## config.mk

```make
export PLATFORM = asap7
export DESIGN_NAME = fifo_rd2axis
export DESIGN_NICKNAME = d
export VERILOG_FILES = /design/src/rtl/easy_fifo_pkg.sv /design/src/rtl/fifo_rd2axis_buf.sv /design/src/rtl/fifo_rd2axis.sv
export SDC_FILE = /design/constraint.sdc
export NUM_CORES = 1
export LEC_CHECK = 0
export BUFFER_PORTS_ARGS = -buffer_cell BUFx2_ASAP7_75t_R
export CORE_ASPECT_RATIO = 1.5
export CORE_MARGIN = 1
export CORE_UTILIZATION = 40
export CORNER = TC
export DETAILED_ROUTE_END_ITERATION = 6
export PLACE_DENSITY = 0.63
export SYNTH_ARGS = -nofsm -noshare
export SYNTH_HDL_FRONTEND = slang
export SYNTH_SLANG_ARGS = --single-unit
```

## constraint.sdc

```tcl
# times in ps, capacitances in fF
create_clock -name clk -period 290 [get_ports clk]
set_input_delay 43.5 -clock clk [delete_from_list [all_inputs] [get_ports clk]]
set_output_delay 43.5 -clock clk [all_outputs]
set_load 3 [all_outputs]
```

## src/rtl/easy_fifo_pkg.sv

```systemverilog
// Shared helpers for the FIFO read-side adapter: latency limit, counter
// widths and pointer wrap for buffers whose depth is not a power of two.
package easy_fifo_pkg;

   localparam int RD_LATENCY_MAX = 2;

   // Bits needed to hold a count in the range 0..n (at least one bit).
   function automatic int unsigned cnt_w(input int unsigned n);
      return (n < 1) ? 1 : $clog2(n + 1);
   endfunction

   // Advance a circular-buffer pointer, wrapping at an arbitrary depth.
   function automatic int unsigned ptr_inc(input int unsigned ptr, input int unsigned depth);
      return (ptr + 1 >= depth) ? 0 : ptr + 1;
   endfunction

endpackage

```

## src/rtl/fifo_rd2axis_buf.sv

```systemverilog
// Small register-based circular buffer that absorbs the FIFO read latency.
// Head data is forced to zero while the buffer is empty so the stream output
// is clean after reset without needing to reset the storage itself.
module fifo_rd2axis_buf
   import easy_fifo_pkg::*;
#(
   parameter int DWIDTH = 32,
   parameter int DEPTH  = 3
) (
   input  logic                    clk_i,
   input  logic                    rst_n_i,
   input  logic                    wr_en_i,
   input  logic [DWIDTH-1:0]       wr_data_i,
   input  logic                    rd_en_i,
   output logic [cnt_w(DEPTH)-1:0] occ_o,
   output logic [DWIDTH-1:0]       head_o
);

   localparam int PTR_W = (DEPTH > 1) ? $clog2(DEPTH) : 1;
   localparam int OCC_W = cnt_w(DEPTH);

   logic [PTR_W-1:0]  wr_ptr_q, wr_ptr_d;
   logic [PTR_W-1:0]  rd_ptr_q, rd_ptr_d;
   logic [OCC_W-1:0]  occ_q, occ_d;
   logic [DWIDTH-1:0] mem_q [DEPTH];
   logic              rd_fire;

   // Next-state for pointers and occupancy; a read only counts when data is held.
   always_comb begin
      rd_fire  = rd_en_i && (occ_q != '0);
      wr_ptr_d = wr_ptr_q;
      rd_ptr_d = rd_ptr_q;
      occ_d    = occ_q;
      if (wr_en_i) wr_ptr_d = PTR_W'(ptr_inc(32'(wr_ptr_q), DEPTH));
      if (rd_fire) rd_ptr_d = PTR_W'(ptr_inc(32'(rd_ptr_q), DEPTH));
      case ({wr_en_i, rd_fire})
         2'b10:   occ_d = occ_q + OCC_W'(1);
         2'b01:   occ_d = occ_q - OCC_W'(1);
         default: occ_d = occ_q;
      endcase
   end

   // Control state register; storage contents are left unreset.
   always_ff @(posedge clk_i) begin
      if (!rst_n_i) begin
         wr_ptr_q <= '0;
         rd_ptr_q <= '0;
         occ_q    <= '0;
      end else begin
         wr_ptr_q <= wr_ptr_d;
         rd_ptr_q <= rd_ptr_d;
         occ_q    <= occ_d;
      end
   end

   // Data storage write.
   always_ff @(posedge clk_i) begin
      if (wr_en_i) mem_q[wr_ptr_q] <= wr_data_i;
   end

   // Catch a write into a full buffer; upstream credit control must prevent it.
   always_ff @(posedge clk_i) begin
      if (rst_n_i && wr_en_i)
         assert (occ_q != OCC_W'(DEPTH)) else $error("fifo_rd2axis_buf: write while full");
   end

   assign occ_o  = occ_q;
   assign head_o = (occ_q != '0) ? mem_q[rd_ptr_q] : '0;

endmodule

```

## src/rtl/fifo_rd2axis.sv

```systemverilog
// FIFO read port to AXI-Stream master. Pops are issued only when the skid
// buffer is guaranteed room for every outstanding read, which lets the
// stream run at one beat per cycle despite the FIFO read latency.
module fifo_rd2axis
   import easy_fifo_pkg::*;
#(
   parameter int DWIDTH     = 32,
   parameter int RD_LATENCY = 1,
   parameter int PKT_LEN    = 0
) (
   input  logic                            clk,
   input  logic                            rst,
   input  logic [DWIDTH-1:0]               fifo_rd_data,
   input  logic                            fifo_empty,
   output logic                            fifo_rd_en,
   output logic [DWIDTH-1:0]               m_axis_tdata,
   output logic                            m_axis_tvalid,
   input  logic                            m_axis_tready,
   output logic                            m_axis_tlast,
   output logic [$clog2(RD_LATENCY+3)-1:0] level
);

   localparam int BUF_DEPTH = RD_LATENCY + 2;
   localparam int OCC_W     = cnt_w(BUF_DEPTH);
   localparam int BEAT_W    = cnt_w(PKT_LEN);
   localparam int LAST_BEAT = (PKT_LEN > 0) ? PKT_LEN - 1 : 0;

   if (RD_LATENCY < 0 || RD_LATENCY > RD_LATENCY_MAX) begin : g_bad_latency
      $error("fifo_rd2axis: RD_LATENCY out of range");
   end

   logic [OCC_W-1:0]  occ;
   logic [OCC_W-1:0]  inflight;
   logic              buf_wr;
   logic              xfer;
   logic [BEAT_W-1:0] beat_cnt_q, beat_cnt_d;

   // Pop only if everything already buffered plus everything in flight still fits.
   always_comb begin
      fifo_rd_en = 1'b0;
      if (rst && !fifo_empty && (32'(occ) + 32'(inflight) < BUF_DEPTH))
         fifo_rd_en = 1'b1;
   end

   if (RD_LATENCY == 0) begin : g_fwft
      assign buf_wr   = fifo_rd_en;
      assign inflight = '0;
   end else begin : g_pipe
      logic [RD_LATENCY-1:0] vld_pipe_q, vld_pipe_d;

      // Delay the pop strobe so the buffer write lines up with valid FIFO data.
      always_comb vld_pipe_d = RD_LATENCY'({vld_pipe_q, fifo_rd_en});

      // In-flight valid pipe; cleared on reset so outstanding pops are dropped.
      always_ff @(posedge clk) begin
         if (!rst) vld_pipe_q <= '0;
         else      vld_pipe_q <= vld_pipe_d;
      end

      assign buf_wr   = vld_pipe_q[RD_LATENCY-1];
      assign inflight = OCC_W'($countones(vld_pipe_q));
   end

   fifo_rd2axis_buf #(
      .DWIDTH (DWIDTH),
      .DEPTH  (BUF_DEPTH)
   ) u_buf (
      .clk_i     (clk),
      .rst_n_i   (rst),
      .wr_en_i   (buf_wr),
      .wr_data_i (fifo_rd_data),
      .rd_en_i   (xfer),
      .occ_o     (occ),
      .head_o    (m_axis_tdata)
   );

   assign m_axis_tvalid = (occ != '0);
   assign xfer          = m_axis_tvalid && m_axis_tready;
   assign level         = occ;

   // Beat position within the packet; advances on each accepted beat.
   always_comb begin
      beat_cnt_d = beat_cnt_q;
      if (xfer && (PKT_LEN > 0)) begin
         if (beat_cnt_q == BEAT_W'(LAST_BEAT)) beat_cnt_d = '0;
         else                                  beat_cnt_d = beat_cnt_q + BEAT_W'(1);
      end
   end

   // Beat counter register.
   always_ff @(posedge clk) begin
      if (!rst) beat_cnt_q <= '0;
      else      beat_cnt_q <= beat_cnt_d;
   end

   assign m_axis_tlast = (PKT_LEN > 0) && m_axis_tvalid && (beat_cnt_q == BEAT_W'(LAST_BEAT));

endmodule

```

# ---- After elaboration in Yosys (flattened, before gate mapping)
# Memories as Yosys holds them, arrays and structs flattened. A register that Yosys moved wholly into a read port is not among the register bits.
# Index checks and enable logic that the tools add are counted.
dict set report word_totals {
  output_inout_bits 37
  reg_bits 7
  wordCells 31
  input_bits 36
  mem_bits_rw 96
  memories 1
}
# memory depth width read_ports rd_clocked_by_memory_dff wr line
set mem_list {}
lappend mem_list {u_buf.mem_q 3 32 1 1 1 fifo_rd2axis_buf.sv:25} ;# logic [DWIDTH-1:0] mem_q [DEPTH];
dict set report op_classes {
  n_eq_ne 2
  magnitude_cmp 3
  n_reduce_logical 7
  addsub 5
  mux 9
}
# op count
set op_table {}
lappend op_table {{2-to-1 mux 32 bit} 1}
lappend op_table {{2-to-1 mux 2 bit} 4}
lappend op_table {{adder 2 x 1 -> 3 bit, second input constant} 2}
lappend op_table {{greater-or-equal comparator 3 x 2 -> 1 bit, second input constant} 2}
lappend op_table {{logical AND 1 bit} 4}
lappend op_table {{one-hot mux 2 bit (2 select lines)} 1}
lappend op_table {{nonzero test 2 bit} 2}
lappend op_table {{adder 2 x 1 -> 3 bit} 1}
lappend op_table {{< comparator 3 x 2 -> 1 bit, second input constant} 1}
lappend op_table {{2-to-1 mux 1 bit} 3}
lappend op_table {{adder 2 x 1 -> 2 bit, second input constant} 1}
lappend op_table {{equality test 2 x 1 -> 1 bit, second input constant} 1}
lappend op_table {{equality test 2 bit, second input constant} 1}
lappend op_table {{subtractor 2 x 1 -> 2 bit, second input constant} 1}
lappend op_table {{zero test 1 bit} 1}

# ---- Longest topological paths before layout
dict set report depth {
  depth_word 5
  mapped_depth 6
  mapped_depth_nobuf 4
}

# ---- Hierarchy
# Synthesis repeated with hierarchy kept, for this count alone.
dict set report unflattened {
  cells_unflattened 577
  hier_area_um2 72.579
}
# module cells_per_inst seq_area_each_um2 area_per_inst_um2 n_inst
set by_module_without_submodules {}
lappend by_module_without_submodules {fifo_rd2axis_buf 567 30.326 71.544 1}
lappend by_module_without_submodules {fifo_rd2axis 10 0.292 1.035 1}

# ---- Worst setup path after synthesis
# OpenSTA, ideal clock, no wires.
dict set report synth_timing {
  kind {register to output}
  from {reg u_buf.occ_q[1], in the netlist u_buf.occ_o[1]}
  to {out m_axis_tdata[10]}
  path_buffers 1
  required_time_ps 246.5
  stages_incl_launch_ff 4
  path_slack_ps 62.4
  arrival_time_ps 184.1
  cell_sequence {DFFHQNx1 > NAND2x1 > BUFx2 > OA21x2}
}
dict set report synth_between {
  elab_chain_cells 2
}
# item line
set synth_rtl {}
lappend synth_rtl {{start: declaration} fifo_rd2axis_buf.sv:24} ;# logic [OCC_W-1:0] occ_q, occ_d;
lappend synth_rtl {{start signal: assignment} fifo_rd2axis_buf.sv:48} ;# occ_q <= '0;
lappend synth_rtl {{start signal: assignment} fifo_rd2axis_buf.sv:52} ;# occ_q <= occ_d;
lappend synth_rtl {{nonzero test 2 bit} fifo_rd2axis_buf.sv:68} ;# assign head_o = (occ_q != '0) ? mem_q[rd_ptr_q] : '0;
lappend synth_rtl {{2-to-1 mux 32 bit} fifo_rd2axis_buf.sv:68}
lappend synth_rtl {{end: declaration} fifo_rd2axis.sv:16} ;# output logic [DWIDTH-1:0] m_axis_tdata,
# Every way passes these cells.

==> flow_summary.yaml <==
status:
  status: "finished with violations"
  violations: "setup timing"
sta:
  max-slew-margin-rel_pct: 75.3
  fin_worst_skew_ps: 4.01
  finalCritPeriodShare_pct: 109
  final-hold-violation-count: 0
  fmax_ghz: 3.16
  grt_setup_unrepaired: "true"
  fin_tns_setup_ps: -742
  period_minus_slack_ps: 317
  setup_ws_ps: -26.6
  setup_viol: 32
  worst_pin_slew_ps: 79.1
  hold_slack_ps: 4.59
  finalMaxSlewViolations: 0
detailed_routing:
  ant_nets: 0
  avgRoutedWirePerCell_um: 1.76
  vias: 4566
  initialDrtViolationCount: 96
  drcViolationCount: 0
  drt_wl_total_um: 1340
  viasPerCell: 6.01
  drt_pass1_iterations: 3
synthesis:
  netlist.area_leader.share_pct: 43.2
  seq_area_frac_synth_pct: 43.2
  ys_top_cells_by_area: "DFFHQNx1, NOR2x1, AO21x2"
  ys_seq_elements: 105
  synthArstFlopShare_pct: 0
  synth_area_per_cell_um2: 0.134
  syn_nets: 566
  syn-cell-area_um2: 70.9
  synth_common_cells: "NOR2x1, DFFHQNx1, AO21x2"
  synthFlopType: "DFFHQNx1"
  yosysMostFrequentCell: "NOR2x1"
  synth_cells: 530
  ys_warn_count: 1
  synth_largest_area_cell: "DFFHQNx1"
  synth_cell_types: 23
placement:
  buffer_ports.inserted: 71
  placed_area_um2: 76.7
  place.gp.congestion: 0.506
  place_hpwl_um: 860
die:
  boundaryPins: 73
  placementRows: 60
  die_area_um2: 236
  start_util_pct: 40.5
  die_h_um: 18.3
  core-area_um2: 175
  die_w_um: 12.9
setup_path:
  r2r_slack_ps: 48
  critPathKind: "reg2out"
  r2r-start: "buf_wr"
  path_max_fanout: 8
  end_kind: "output pin"
  crit_end: "m_axis_tdata[18]"
  arrival_ps: 273
  r2r-end: "u_buf.mem_q[0][14]"
  worstPathRequired_ps: 247
  r2r_cells: 5
  cp-start-kind: "flop"
cts:
  clk_pin_slew_worst_paths_ps: 28
  cts_buffers: 9
  clock_path_buffers: 2
  cts_tree: "built"
  root_buffer: "BUFx4"
  clk-insertion-delay-late_ps: 65
  htreeDepth: 3
  clock-sinks: 105
cells_and_area:
  finalInstanceArea_um2: 86.6
  diodes: 0
  drive_gt1_share_pct: 49.2
  final-seq-area_um2: 30.6
  fin_nets: 671
  nFillCells: 914
  multi_input_area_um2: 34.1
  area_growth_pct: 22.1
power:
  ir_drop_mv: 4.47
  clock_power_share_pct: 19.8
  power_frac_seq_pct: 53.9
  p_comb_share_pct: 26.3
  p_switching_mw: 0.314
  power_density_mw_per_mm2: 13400
  power.leakage_nw: 87.4
  p_int_mw: 0.846
  switching_share_pct: 27.1
min_path:
  timing.hold.worst_path_depth: 2
  holdCritPathClass: "in2reg"
global_routing:
  grt_pass1_vias: 4553
  grt-ovfl-total: 0
  grt_max_degree: 38
  grt_pass1_wl_um: 2120
  grtUsageTotal_pct: 6.93
job:
  maxCapViolations: 0
## cell families after synthesis
kind of cell / count (synthesis) / synth area share, %
AO/OA/AOI/OAI: 169 / 24.5
XOR/XNOR: 1 / 0.226
buffers and inverters: 78 / 9.78
flip-flops: 105 / 43.2
other: 1 / 0.0617
AND/OR/NAND/NOR: 176 / 22.3
## routing by layer
metal / GRT usage (%) / vias to the layer above / wire (um)
M1: - / 1938 / -
M2: 13.9 / 2421 / 501
M3: 14.9 / 154 / 711
M4: 1.91 / 53 / 68
M5: 2.91 / 0 / 57
M6: 0 / 0 / 0
M7: 0 / - / 0
## power by group through the flow
stage          sequential (mW)  combinational (mW)  clock [mW]
2_1_floorplan            0.635               0.241           0
3_3_place_gp             0.640               0.269           0
3_5_place_dp             0.641               0.272           0
4_1_cts                  0.624               0.302       0.233
5_1_grt                  0.630               0.321       0.244
6_report                 0.625               0.305       0.230
## area by class of cell
class | instances | area share (%)
Multi-Input combinational cell | 346 | 39.4
Tie cell | 1 | 0.0505
Sequential cell | 105 | 35.4
Clock inverter | 1 | 0.118
Timing Repair Buffer | 133 | 17.3
Inverter | 39 | 2.00
Clock buffer | 15 | 1.77
Tap cell | 120 | 4.04
## placed cells by master, fill, tap and decap left out, drive strengths merged, types with 2 or more instances in the layout
master / instances
AND3: 5
AND4: 3
AND2: 3
BUF: 148
NOR2: 127
OA211: 32
AO21: 99
OA21: 36
NAND2: 35
AOI21: 2
DFFHQN: 105
INV: 40
## worst min-delay path by stage
stage / startpoint / to
floorplan: rst / buf_wr
global placement: u_buf.mem_q[1][23] / u_buf.mem_q[1][23]
detailed placement: u_buf.mem_q[1][23] / u_buf.mem_q[1][23]
CTS: fifo_rd_data[20] / u_buf.mem_q[0][20]
global route: fifo_rd_data[17] / u_buf.mem_q[1][17]
finish: fifo_rd_data[17] / u_buf.mem_q[2][17]
## flip-flops by register name, indices dropped and copies added (netlist names), named ones only
name            count
buf_wr              1
u_buf.rd_ptr_q      2
u_buf.wr_ptr_q      2
u_buf.occ_o         2
u_buf.mem_q        96
## through the flow
stage | util [%] | setup slack (ps) | power [mW] | std cells
final | 49.5 | -26.6 | 1.16 | 760
after floorplan | - | 62.4 | 0.876 | 530
after global routing | 49.5 | -36.6 | 1.20 | 760
after global placement | 43.8 | 42.1 | 0.909 | 699
after detailed placement | 43.8 | 40.2 | 0.912 | 699
after CTS | 48.8 | -28.2 | 1.16 | 752
## critical path, cell delays in order, from the launching register on
cell	delay [ps]
DFFHQNx2	65
BUFx12f	26
BUFx16f	24
NAND2x1	9
OA211x2	37
OA21x2	25
BUFx6f	18
## repair_timing
item / 4_1_cts / 5_1_grt
gates cloned: 6 / 2
setup buffers: 2 / 2
resized for setup: 94 / 9
pin swaps: 46 / 21
setup endpoints to repair: 33 / 33
hold buffers: 29 / 4
endpoints found under the hold margin: 75 / 10
Note: power is estimated with default switching activity, not from simulation.
